### config.mk
export PLATFORM = asap7
export DESIGN_NAME = mem_arbiter
export DESIGN_NICKNAME = d
export VERILOG_FILES = /design/src/rtl/mem_arbiter.sv
export SDC_FILE = /design/constraint.sdc
export NUM_CORES = 1
export LEC_CHECK = 0
export ABC_AREA = 1
export ABC_CLOCK_PERIOD_IN_PS = 570
export BUFFER_PORTS_ARGS = -buffer_cell BUFx2_ASAP7_75t_R
export CAP_MARGIN = 15
export CORE_ASPECT_RATIO = 1.5
export CORE_UTILIZATION = 35
export CORNER = TC
export DETAILED_ROUTE_END_ITERATION = 12
export SLEW_MARGIN = 5
export SYNTH_ARGS = -nofsm -noshare
export SYNTH_HDL_FRONTEND = slang
export SYNTH_SLANG_ARGS = --single-unit
export TNS_END_PERCENT = 50
### constraint.sdc
# times in ps, capacitances in fF
create_clock -name clock -period 570 [get_ports clock]
set_input_delay 57 -clock clock [delete_from_list [all_inputs] [get_ports clock]]
set_output_delay 57 -clock clock [all_outputs]
set_load 1 [all_outputs]
### src/rtl/mem_arbiter.sv
// Three-requester (VGA/CPU/PS2) arbiter onto one synchronous single-port RAM; define MEM_ARB_RR_EN for CPU/PS2 round-robin.
// Latency: request sampled in IDLE, memory access next cycle, ack pulse in the third cycle (3-cycle spacing back to back).
// Backpressure: requesters hold req until their ack; requests seen outside IDLE wait, and a held req is never dropped.
module mem_arbiter (
  input  logic        clock,
  input  logic        reset,
  input  logic        vga_req,
  input  logic [15:0] vga_addr,
  output logic        vga_ack,
  output logic [15:0] vga_rdata,
  input  logic        cpu_req,
  input  logic        cpu_we,
  input  logic [15:0] cpu_addr,
  input  logic [15:0] cpu_wdata,
  output logic        cpu_ack,
  output logic [15:0] cpu_rdata,
  input  logic        ps2_req,
  input  logic        ps2_we,
  input  logic [15:0] ps2_addr,
  input  logic [15:0] ps2_wdata,
  output logic        ps2_ack,
  output logic [15:0] mem_addr,
  output logic        mem_we,
  output logic [15:0] mem_wdata,
  input  logic [15:0] mem_rdata,
  output logic        busy,
  output logic [1:0]  grant_id
);

  typedef enum logic [1:0] {IDLE, ACCESS, DONE} state_t;

  localparam logic [1:0] ID_NONE = 2'd0;
  localparam logic [1:0] ID_VGA  = 2'd1;
  localparam logic [1:0] ID_CPU  = 2'd2;
  localparam logic [1:0] ID_PS2  = 2'd3;

  state_t      state_q, state_d;
  logic [1:0]  gid_q, gid_d;
  logic [15:0] addr_q, addr_d;
  logic [15:0] wdata_q, wdata_d;
  logic        we_q, we_d;
  logic [15:0] vga_rdata_q, vga_rdata_d;
  logic [15:0] cpu_rdata_q, cpu_rdata_d;
  logic [1:0]  win_id;

`ifdef MEM_ARB_RR_EN
  // Set when PS2 should win the next CPU/PS2 tie; reset favours the CPU.
  logic ps2_first_q, ps2_first_d;
`endif

  always_comb begin
    win_id = ID_NONE;
    if (vga_req) begin
      win_id = ID_VGA;
`ifdef MEM_ARB_RR_EN
    end else if (cpu_req && ps2_req) begin
      win_id = ps2_first_q ? ID_PS2 : ID_CPU;
`endif
    end else if (cpu_req) begin
      win_id = ID_CPU;
    end else if (ps2_req) begin
      win_id = ID_PS2;
    end
  end

  always_comb begin
    state_d     = state_q;
    gid_d       = gid_q;
    addr_d      = addr_q;
    wdata_d     = wdata_q;
    we_d        = we_q;
    vga_rdata_d = vga_rdata_q;
    cpu_rdata_d = cpu_rdata_q;
`ifdef MEM_ARB_RR_EN
    ps2_first_d = ps2_first_q;
`endif
    case (state_q)
      IDLE: begin
        if (win_id != ID_NONE) begin
          gid_d   = win_id;
          state_d = ACCESS;
          case (win_id)
            ID_VGA: begin
              addr_d = vga_addr;
              we_d   = 1'b0;
            end
            ID_CPU: begin
              addr_d  = cpu_addr;
              we_d    = cpu_we;
              wdata_d = cpu_wdata;
            end
            default: begin
              addr_d  = ps2_addr;
              we_d    = ps2_we;
              wdata_d = ps2_wdata;
            end
          endcase
        end
      end
      ACCESS: state_d = DONE;
      DONE: begin
        state_d = IDLE;
        if (!we_q && gid_q == ID_VGA) vga_rdata_d = mem_rdata;
        if (!we_q && gid_q == ID_CPU) cpu_rdata_d = mem_rdata;
`ifdef MEM_ARB_RR_EN
        if (gid_q == ID_CPU) ps2_first_d = 1'b1;
        if (gid_q == ID_PS2) ps2_first_d = 1'b0;
`endif
      end
      default: state_d = IDLE;
    endcase
  end

  always_ff @(posedge clock or negedge reset) begin
    if (!reset) begin
      state_q     <= IDLE;
      gid_q       <= ID_NONE;
      addr_q      <= 16'h0000;
      wdata_q     <= 16'h0000;
      we_q        <= 1'b0;
      vga_rdata_q <= 16'h0000;
      cpu_rdata_q <= 16'h0000;
`ifdef MEM_ARB_RR_EN
      ps2_first_q <= 1'b0;
`endif
    end else begin
      state_q     <= state_d;
      gid_q       <= gid_d;
      addr_q      <= addr_d;
      wdata_q     <= wdata_d;
      we_q        <= we_d;
      vga_rdata_q <= vga_rdata_d;
      cpu_rdata_q <= cpu_rdata_d;
`ifdef MEM_ARB_RR_EN
      ps2_first_q <= ps2_first_d;
`endif
    end
  end

  assign busy      = (state_q != IDLE);
  assign grant_id  = (state_q == IDLE) ? ID_NONE : gid_q;
  assign mem_addr  = addr_q;
  assign mem_wdata = wdata_q;
  assign mem_we    = (state_q == ACCESS) && we_q;
  assign vga_ack   = (state_q == DONE) && (gid_q == ID_VGA);
  assign cpu_ack   = (state_q == DONE) && (gid_q == ID_CPU);
  assign ps2_ack   = (state_q == DONE) && (gid_q == ID_PS2);

  // RAM data arrives during DONE, so bypass it so rdata is already valid alongside the ack.
  assign vga_rdata = vga_ack ? mem_rdata : vga_rdata_q;
  assign cpu_rdata = (cpu_ack && !we_q) ? mem_rdata : cpu_rdata_q;

endmodule

; Word-level counts from Yosys, hierarchy flattened
; Cells that the tools add are included.
[word_totals]
inputBits = 103
output_inout_bits = 71
mem_bits_rw = 0
register_bits = 69
mem_bits_ro = 0
elab_cells = 42
memories = 0
latch_bits = 0
[op_classes]
n_shift = 0
bitwise_logic = 1
mul = 0
n_addsub = 0
magnitude_cmp = 0
muxes = 11
eq_ne = 8
div_mod_pow = 0
n_reduce_logical = 15
[ops]
columns = op, count
row1 = $pmux 16 s2, 2
row2 = $mux 16, 2
row3 = $mux 2, 5
row4 = $eq 2x2->1 const B, 4
row5 = $logic_and 1x1->1, 7
row6 = $eq 2x1->1 const B, 3
row7 = $reduce_and 2->1, 3
row8 = $pmux 2 s2, 1
row9 = $reduce_bool 2->1, 2
row10 = $reduce_and 3->1, 1
row11 = $logic_not 2->1, 1
row12 = $ne 2x2->1 const B, 1
row13 = $pmux 1 s2, 1
row14 = $logic_not 1->1, 1
row15 = $not 1->1, 1

; Logic depth before layout (Yosys ltp)
; Gate-level depths: netlist of run 1.
[depth]
word_depth = 6
depth_mapped = 7
ltp_nobuf = 5

; Worst setup path after synthesis of run 1
; OpenSTA, ideal clock, no wires.
[synth_timing]
path_kind = reg2out
start = reg state_q[1]
end = out vga_rdata[15]
n_path_buf = 1
stages_incl_launch_ff = 7
t_arrival_ps = 226.8
slack_ps = 286.2
t_required_ps = 513.0
cell_sequence = DFFASRHQNx1 INVx3 NAND2x2 NOR3x2 BUFx12f NAND2x1 OAI21x1
[synth_between]
elab_chain_len = 3
[synth_lines]
columns = item, line_no
row1 = "start, declared", 37  ; state_t state_q, state_d;
row2 = "start signal, assigned", 127  ; state_q <= state_d;
row3 = $eq 2x2->1, 145  ; assign vga_ack = (state_q == DONE) && (gid_q == ID_VGA);
row4 = $logic_and 1x1->1, 145
row5 = net vga_ack, 9  ; output logic vga_ack,
row6 = $mux 16, 150  ; assign vga_rdata = vga_ack ? mem_rdata : vga_rdata_q;
row7 = "end, declared", 10  ; output logic [15:0] vga_rdata,
; The timed path passes the listed nets, and every way through them passes these cells.

; Worst setup path in the final report of run 1
[layout_timing]
start = reg state_q[0]
end = out vga_rdata[5]
[layout_between]
elab_chain_len = 3
[layout_lines]
columns = item, line_no
row1 = $eq 2x2->1, 145
row2 = $logic_and 1x1->1, 145
row3 = $mux 16, 150
; Every way passes these cells.

==> flow_metrics.env, run 1 <==
export IMPL_status="finished, final reports clean"
export IMPL_drt_wl_total_um=1580
export IMPL_irDropWorstVdd_v=0.00343
export IMPL_wire_per_inst_um=1.89
export IMPL_synth_most_common_cell="OAI21x1"
export IMPL_crit_type="flop to output port"
export IMPL_yosysUniqueCellTypes=25
export IMPL_async_flop_share=1.00
export IMPL_die_height_um=18.6
export IMPL_synth_main_ff_cell="DFFASRHQNx1"
export IMPL_grt_ovfl_total=0
export IMPL_p_leak_nw=52.3
export IMPL_min_path_type="input port to flop"
export IMPL_hold_viol=0
export IMPL_clock_fmax_ghz=2.34
export IMPL_drtAntennaViolNets=0
export IMPL_setup_ws_ps=142
export IMPL_crit_family="simple AND/OR/NAND/NOR gates"
export IMPL_worstPathCellList="INVx1 > NOR2x1 > NAND3x2 > NAND2x1 > OAI21x1 > BUFx2"
export IMPL_cts_buffer_depth=2
export IMPL_syn_to_final_growth_pct=28.7
export IMPL_synthTopCellsByCount="97 x OAI21x1, 89 x NAND2x1, 75 x INVx1"
export IMPL_period_share=0.751
export IMPL_syn_area_per_cell_um2=0.133
export IMPL_clock_latency_ps=61
export IMPL_post_dp_hpwl_um=1270
export IMPL_rows=61
export IMPL_ys_seq_elements=69
export IMPL_h_tree_depth=3
export IMPL_grt_pass1_vias=4979
export IMPL_first_pass_iters=2
export IMPL_avgViaCountPerCell=5.83
export IMPL_skew_ps=2.37
export IMPL_grt_max_degree=70
export IMPL_cts_resized=0
export IMPL_critPathLaunch="state_q[0]$_DFFE_PN0P_"
export IMPL_synth_top_area_frac=0.406
export IMPL_critPathCapture="vga_rdata[5]"
export IMPL_timing_reg2reg_setup_slack_ps=216
export IMPL_p_per_area_nw_per_um2=10100
export IMPL_cp_arrival_ps=371
export IMPL_fin_setup_tns_ps=0
export IMPL_drcViolationCount=0
export IMPL_rsz0062_at_grt="no"
export IMPL_synth_top_cell_by_area="DFFASRHQNx1"
export IMPL_io_pin_count=174
export IMPL_ctsHoldBuffers=0
export IMPL_num_vias=4870
export IMPL_pre_cts_ws_ps=185
export IMPL_grtUsageTotal=0.0807
export IMPL_ys_seq_area_frac=0.406
export IMPL_cp_required_ps=513
export IMPL_cts_sinks=69
export IMPL_synth_area_leaders="DFFASRHQNx1 41%, OAI21x1 18%, NAND2x1 12%"
export IMPL_cp_depth=6
export IMPL_drtIter0Drc=118
export IMPL_gp_congestion=0.534
export IMPL_reg2reg_from="state_q[0]$_DFFE_PN0P_"
export IMPL_setup_violations=0
export IMPL_crit_path_start_kind="flop"
export IMPL_die_area_um2=243
export IMPL_worst_hold_slack_ps=12.2
export IMPL_num_antenna_cells=0
export IMPL_cpMaxStageDelayCell="NAND3x2"
export IMPL_endpoint_kind="output port"
export IMPL_maxSlewHeadroom=0.290
export IMPL_yosysWarnings=1
export IMPL_min_period_ps=428
export IMPL_grt_pass1_wl_um=2480
export IMPL_synth_area_um2=64.4
export IMPL_cts_setup_buffers=0
export IMPL_path_clk_slew_ps=25
export IMPL_die_x_um=13.1
export IMPL_power_total_w=0.000839
export IMPL_start_util=0.355
export IMPL_slew_violations=0
export IMPL_cts_made_buffers=9
export IMPL_maxCapViolCount=0
export IMPL_cts_root_buf="BUFx4"
export IMPL_reg2reg_depth=6
export IMPL_worstReg2RegEnd="vga_rdata_q[5]$_DFFE_PN0P_"
export IMPL_path_max_fanout=38
export IMPL_fin_nets=813
export IMPL_tightestPinTransition_ps=227
export IMPL_layout_drive_gt1_share=0.315
export IMPL_io_buffer_count=173
export IMPL_syn_instance_count=484
export IMPL_coreArea_um2=181
export IMPL_cts_tree="done"
export IMPL_path_buf_inv=2
export IMPL_max_stage_delay_ps=99
==> worst reg2reg max path: stages (launching register included) <==
cell and delay [ps]:
DFFASRHQNx1 85, INVx1 26, NOR2x1 25, NAND3x2 99, BUFx3 67, OAI21x1 16
NAND2x1 20
==> cell families after synthesis <==
family,Yosys count,share of synthesized area
compound gates,141,0.238
buf+inv,111,0.102
flops,69,0.406
other cells,1,0.000679
simple gates,162,0.254
==> registers in the layout (all words and copies together) (netlist names) <==
name / count
cpu_rdata_q: 16
gid_q: 2
mem_addr: 16
mem_wdata: 16
state_q: 2
vga_rdata_q: 16
we_q: 1
==> area by class of cell <==
cell class,instances,area [um^2]
Clock buffer,13,1.57
Sequential cell,69,26.2
Multi-Input combinational cell,303,31.6
Tie cell,69,3.02
Timing Repair Buffer,179,13.2
Clock inverter,2,0.175
Tap cell,122,3.56
Inverter,79,3.56
Fill cell,1001,98.6
==> per-layer routing <==
layer,vias to the layer above,GRT usage,wire length (um),share of wire
M1,1926,-,-,-
M2,2589,0.156,519,0.33
M3,280,0.176,838,0.53
M4,75,0.0357,156,0.099
M5,0,0.0245,64,0.041
M6,0,0,0,0
M7,-,0,0,0
==> through the flow <==
step	cells	util	area (um^2)
after floorplan	552	-	67.4
after global placement	821	0.447	81.1
after detailed placement	821	0.447	81.1
after CTS	836	0.457	82.9
after global routing	836	0.457	82.9
final	836	0.457	82.9
==> how the worst min path moves through the flow <==
stage	from	to	slack (ps)	depth (start not counted)
floorplan	reset	cpu_rdata_q[0]$_DFFE_PN0P_	36	0
global placement	mem_addr[10]$_DFFE_PN0P_	mem_addr[10]$_DFFE_PN0P_	57	1
detailed placement	mem_addr[5]$_DFFE_PN0P_	mem_addr[5]$_DFFE_PN0P_	58	1
CTS	cpu_wdata[0]	mem_wdata[0]$_DFFE_PN0P_	11	3
global route	cpu_wdata[0]	mem_wdata[0]$_DFFE_PN0P_	10	3
finish	cpu_wdata[0]	mem_wdata[0]$_DFFE_PN0P_	12	3
==> power breakdown <==
group	internal (W)	switching, W
sequential	0.000248	0.0000322
clock	0.0000521	0.0000507
combinational	0.000182	0.000274
total	0.000482	0.000357
==> cell usage in the layout (no fill, tap or decap), drive strengths merged <==
cell type,n
AND2,18
AND3,11
AO21,40
AOI21,3
BUF,192
DFFASRHQN,69
INV,81
NAND2,92
NAND3,18
NOR2,6
NOR3,1
OA22,1
OAI21,97
OR3,1
OR4,15
TIEHI,69
(Power assumes the default switching activity.)
==> run 2: changes to the inputs <==
- ABC_CLOCK_PERIOD_IN_PS: 570 -> 340
- clock period: 570 -> 340 ps (I/O delays scaled with it)
==> run 2 against run 1 <==
- critical endpoint is now vga_rdata[2]
- sequential share of layout area shrank 1.9 points
- power grew 71%
- hold slack lost 8.8 ps
- critical path type unchanged
- largest cell class unchanged
- core utilization grew 2.9 points
==> flow_metrics.env, run 2 (synthesis results as in run 1) <==
export IMPL_io_buffer_count=173
export IMPL_rows=61
export IMPL_die_height_um=18.6
export IMPL_drtAntennaViolNets=0
export IMPL_layout_drive_gt1_share=0.372
export IMPL_combPwrFrac=0.577
export IMPL_path_buf_inv=3
export IMPL_setup_violations=0
export IMPL_min_period_ps=331
export IMPL_drtIter0Drc=81
export IMPL_die_x_um=13.1
export IMPL_rsz0062_at_grt="yes"
export IMPL_num_vias=5277
export IMPL_endpoint_kind="output port"
export IMPL_cts_buffer_depth=2
export IMPL_crit_type="flop to output port"
export IMPL_status="finished, final reports clean"
export IMPL_path_clk_slew_ps=24
export IMPL_grt_pass1_wl_um=2550
export IMPL_p_per_area_nw_per_um2=16300
export IMPL_swShare=0.432
export IMPL_setup_ws_ps=8.57
export IMPL_first_pass_iters=2
export IMPL_whs_path_depth=4
export IMPL_cp_required_ps=306
export IMPL_clock_fmax_ghz=3.02
export IMPL_wire_per_inst_um=1.81
export IMPL_io_pin_count=174
export IMPL_grtUsageTotal=0.0827
export IMPL_h_tree_depth=3
export IMPL_power_switching_w=0.000620
export IMPL_clock_latency_ps=63
export IMPL_min_path_type="input port to flop"
export IMPL_die_area_um2=243
export IMPL_irDropWorstVdd_v=0.00889
export IMPL_hold_viol=0
export IMPL_cts_tree="done"
export IMPL_grt_ovfl_total=0
export IMPL_maxCapViolCount=0
export IMPL_pre_cts_ws_ps=35.4
export IMPL_cts_made_buffers=9
export IMPL_path_max_fanout=23
export IMPL_tightestPinTransition_ps=136
export IMPL_worstPathCellList="INVx1 > NOR2x1 > NAND3x2 > BUFx16f > NAND2x1 > OAI21x1 > BUFx2"
export IMPL_drt_wl_total_um=1630
export IMPL_fin_nets=878
export IMPL_power_frac_seq=0.322
export IMPL_dpl_cell_area_um2=81.9
export IMPL_start_util=0.355
export IMPL_p_leak_nw=59.0
export IMPL_avgViaCountPerCell=5.86
export IMPL_crit_path_start_kind="flop"
export IMPL_cp_arrival_ps=297
export IMPL_crit_family="buffers and inverters"
export IMPL_period_share=0.975
export IMPL_post_dp_hpwl_um=1270
export IMPL_fillCellCount=984
export IMPL_utilization=0.486
export IMPL_worst_hold_slack_ps=3.43
export IMPL_cpMaxStageDelayCell="DFFASRHQNx1"
export IMPL_layout_commonest_cell="BUFx2"
export IMPL_gp_congestion=0.543
export IMPL_cts_root_buf="BUFx4"
export IMPL_syn_to_final_growth_pct=36.9
export IMPL_coreArea_um2=181
export IMPL_num_antenna_cells=0
export IMPL_slew_violations=0
export IMPL_max_stage_delay_ps=72
export IMPL_fin_area_um2=88.2
export IMPL_grt_pass1_vias=5231
export IMPL_reg2reg_depth=8
export IMPL_skew_ps=3.25
export IMPL_drcViolationCount=0
export IMPL_cp_depth=7
export IMPL_cts_sinks=69
export IMPL_intPower_w=0.000815
export IMPL_maxSlewHeadroom=0.575
export IMPL_mostFrequentLayoutCells="219 x BUFx2, 97 x OAI21x1, 89 x NAND2x1"
export IMPL_p_clk_frac=0.101
export IMPL_grt_max_degree=47
## run 2: cell types whose count changed in the layout (fill, tap and decap cells not counted), sizes merged
cell / before / now
BUF: 192 / 253
INV: 81 / 85
## run 2: metrics by stage
step	instances	setup TNS [ps]	total power [W]
CTS	886	-128	0.00143
detailed placement	827	0	0.00126
finish	901	0	0.00144
global route	901	-36.8	0.00150
floorplan	552	0	0.00105
global placement	827	0	0.00125
## run 2: layer usage
layer / part of all wire / wire, um / track usage / vias to the layer above
M7: 0 / 0 / 0 / -
M5: 0.049 / 80 / 0.0302 / 0
M1: - / - / - / 2056
M2: 0.32 / 515 / 0.155 / 2820
M4: 0.11 / 181 / 0.0409 / 82
M3: 0.52 / 855 / 0.178 / 319
M6: 0 / 0 / 0 / 0
## run 2: worst register-to-register path: cells and delay by family (launching register included)
family	cells	stage delay (ps)
buf+inv	4	120
flops	1	77
simple gates	4	67
## run 2: final timing paths
check                           slack [ps]               startpoint                         end
worst max register to register          58   state_q[1]$_DFFE_PN0P_  vga_rdata_q[8]$_DFFE_PN0P_
worst max-delay path                     9   state_q[0]$_DFFE_PN0P_                vga_rdata[2]
max in group asynchronous              236                    reset    mem_wdata[6]$_DFFE_PN0P_
min in group asynchronous                6                    reset  vga_rdata_q[9]$_DFFE_PN0P_
worst min register to register          56  mem_addr[5]$_DFFE_PN0P_     mem_addr[5]$_DFFE_PN0P_
worst min-delay path                     3            ps2_wdata[10]   mem_wdata[10]$_DFFE_PN0P_
## run 2: layout make-up
type	instances	area [um^2]	area share
inverters	79	3.56	0.0404
multi-input cells	303	31.6	0.359
flip-flops and latches	69	26.2	0.297
well taps	122	3.56	0.0404
clock inverters	6	0.481	0.00546
tie cells	69	3.02	0.0342
repair buffers	244	18.8	0.214
clock buffers	9	0.919	0.0104
## run 2: power by group through the flow
stage	combinational (W)	sequential (W)	clock, W
5_1_grt	0.000876	0.000467	0.000156
6_report	0.000828	0.000462	0.000146
3_5_place_dp	0.000784	0.000477	0
4_1_cts	0.000817	0.000467	0.000149
2_1_floorplan	0.000577	0.000469	0
3_3_place_gp	0.000773	0.000477	0
## run 2: what timing repair did
action | in CTS | in global routing
resized for setup | 4 | 0
hold endpoints to repair | 60 | 10
pin swaps | 1 | 0
setup buffers | 8 | 4
hold buffers | 36 | 10
setup endpoints to repair | 33 | 15
gates cloned | 0 | 1
==> run 3: changes to the inputs <==
- ABC_AREA: 1 -> not set
==> run 3 against run 2 <==
- count of clock-buffer cells in the layout increased by 4
- non-clock buffer count down 39
- register-to-register slack better by 9 ps
- routed wire length down 15%
- clock skew decreased by 0.11 ps
- core utilization rose by 0.89 points
- critical endpoint is now cpu_rdata[15]
- largest power group unchanged
==> flow_metrics.env, run 3 <==
export IMPL_status="finished, final reports clean"
export IMPL_post_dp_hpwl_um=1040
export IMPL_gp_congestion=0.524
export IMPL_fin_nets=763
export IMPL_die_height_um=17.4
export IMPL_cts_root_buf="BUFx4"
export IMPL_timing_reg2reg_setup_slack_ps=67
export IMPL_setup_violations=0
export IMPL_endpoint_kind="output port"
export IMPL_synth_most_common_cell="DFFASRHQNx1"
export IMPL_layout_cells_non_filler=777
export IMPL_layout_commonest_cell="BUFx2"
export IMPL_synth_top_area_frac=0.474
export IMPL_crit_type="flop to output port"
export IMPL_synth_compound_area_share=0.264
export IMPL_yosysWarnings=1
export IMPL_coreArea_um2=154
export IMPL_die_x_um=12.3
export IMPL_rows=56
export IMPL_drt_wl_total_um=1390
export IMPL_drtAntennaViolNets=0
export IMPL_wire_per_inst_um=1.79
export IMPL_synth_top_cell_by_area="DFFASRHQNx1"
export IMPL_synth_area_leaders="DFFASRHQNx1 47%, OA21x2 12%, AO21x1 8.7%"
export IMPL_setup_ws_ps=6.90
export IMPL_maxSlewHeadroom=0.579
export IMPL_layout_drive_gt1_share=0.511
export IMPL_crit_path_start_kind="flop"
export IMPL_rsz0062_at_grt="yes"
export IMPL_synth_simple_area_share=0.183
export IMPL_synth_comb_area_leader="compound AO/OA/AOI/OAI gates"
export IMPL_syn_instance_count=404
export IMPL_cp_arrival_ps=299
export IMPL_period_share=0.980
export IMPL_skew_ps=3.13
export IMPL_grt_ovfl_total=0
export IMPL_fillCellCount=890
export IMPL_highest_layer="M5"
export IMPL_drtIter0Drc=55
export IMPL_ys_seq_area_frac=0.474
export IMPL_syn_to_final_growth_pct=38.3
export IMPL_grt_pass1_wl_um=2170
export IMPL_pre_cts_ws_ps=44.7
export IMPL_wl_m2_um=510
export IMPL_cts_sinks=69
export IMPL_drcViolationCount=0
export IMPL_power_total_w=0.00137
export IMPL_reg2reg_from="state_q[1]$_DFFE_PN0P_"
export IMPL_hold_viol=0
export IMPL_grt_pass1_vias=4538
export IMPL_p_per_area_nw_per_um2=17900
export IMPL_tightestPinTransition_ps=135
export IMPL_yosysUniqueCellTypes=27
export IMPL_reg2reg_depth=7
export IMPL_grt_max_degree=42
export IMPL_synth_xor_area_frac=0
export IMPL_synthTopCellsByCount="69 x DFFASRHQNx1, 65 x OA21x2, 55 x AO21x1"
export IMPL_async_flop_share=1.00
export IMPL_m3_length_um=667
export IMPL_cts_buffer_depth=2
export IMPL_slew_violations=0
export IMPL_num_vias=4521
export IMPL_num_antenna_cells=0
export IMPL_path_max_fanout=16
export IMPL_cts_made_buffers=9
export IMPL_placed_cells=737
export IMPL_min_period_ps=333
export IMPL_avgViaCountPerCell=5.82
export IMPL_io_pin_count=174
export IMPL_p_leak_nw=52.7
export IMPL_syn_area_per_cell_um2=0.137
export IMPL_io_buffer_count=173
export IMPL_synthAdderAreaFrac=0
export IMPL_maxCapViolCount=0
export IMPL_cts_tree="done"
export IMPL_clock_latency_ps=61
export IMPL_grtUsageTotal=0.0793
export IMPL_mostFrequentLayoutCells="192 x BUFx2, 69 x DFFASRHQNx1, 69 x TIEHIx1"
export IMPL_h_tree_depth=3
export IMPL_min_path_type="input port to async pin"
export IMPL_worst_hold_slack_ps=3.73
export IMPL_first_pass_iters=3
export IMPL_path_clk_slew_ps=23
export IMPL_irDropWorstVdd_v=0.00608
export IMPL_ys_seq_elements=69
export IMPL_utilization=0.495
export IMPL_synth_main_ff_cell="DFFASRHQNx1"
export IMPL_synth_area_um2=55.2
export IMPL_wl_m4_um=139
export IMPL_cp_required_ps=306
export IMPL_start_util=0.358
export IMPL_die_area_um2=213
export IMPL_worstReg2RegEnd="mem_wdata[0]$_DFFE_PN0P_"
export IMPL_clock_fmax_ghz=3.00
run 3: cell types whose count changed after synthesis, sizes merged, moves of 10 or more:
cell,delta
NAND2,-43
OA21,+65
AO21,+25
INV,-34
NOR2,+10
OR4,-13
OAI21,-96
OA211,+16
NAND3,-18
run 3: logic make-up (layout without fill, tap and decap cells):
logic type	after synthesis	in the layout
compound gates	148	148
simple gates	113	113
buf+inv	73	266
flops	69	69
other cells	1	69
run 3: metrics by stage:
stage / TNS, ps / cell area (um^2)
after floorplan: 0 / 58.2
after global placement: 0 / 72.6
after detailed placement: 0 / 72.6
after CTS: 0 / 76.1
after global routing: -42.3 / 76.4
final: 0 / 76.4
run 3: cell type report:
class / instances / area [um^2] / share of cell area
flip-flops and latches: 69 / 26.2 / 0.343
multi-input cells: 261 / 24.7 / 0.323
repair buffers: 205 / 15.5 / 0.203
well taps: 112 / 3.27 / 0.0428
tie cells: 69 / 3.02 / 0.0395
inverters: 45 / 2.04 / 0.0267
clock buffers: 13 / 1.44 / 0.0189
clock inverters: 3 / 0.219 / 0.00286
run 3: worst max-delay path by stage:
stage,start,endpoint,slack (ps),cells past startpoint
global placement,gid_q[0]$_DFFE_PN0P_,cpu_rdata[10],53,6
CTS,gid_q[1]$_DFFE_PN0P_,vga_rdata[13],1,6
detailed placement,gid_q[0]$_DFFE_PN0P_,cpu_rdata[15],45,6
floorplan,gid_q[0]$_DFFE_PN0P_,cpu_rdata[11],80,6
global route,state_q[0]$_DFFE_PN0P_,cpu_rdata[8],-5,6
finish,state_q[0]$_DFFE_PN0P_,cpu_rdata[15],7,6
run 3: worst max-delay path, cell delays in order, from the launching register on:
cell and delay [ps]:
DFFASRHQNx1 65, INVx2 17, OR5x1 56, BUFx10 34
NAND2x1 16, OA21x2 25, BUFx2 19
run 3: timing repair:
action / 4_1_cts / 5_1_grt
setup buffers: 5 / 1
gates resized for setup: 8 / 3
hold buffers: 17 / 0
setup endpoints to repair: 32 / 32
endpoints found under the hold margin: 59 / 0
pin swaps: 0 / 1
gates cloned: 0 / 1
run 3: where the power goes:
part / total (W) / internal, W / switching (W)
clock network: 0.000162 / 0.0000787 / 0.0000835
registers: 0.000474 / 0.000407 / 0.0000676
logic: 0.000731 / 0.000419 / 0.000312
total: 0.00137 / 0.000904 / 0.000463
run 3: per-layer routing:
metal	vias up	global-route usage
M3	258	0.158
M2	2398	0.164
M7	-	0
M4	82	0.0371
M6	0	0
M1	1783	-
M5	0	0.0315
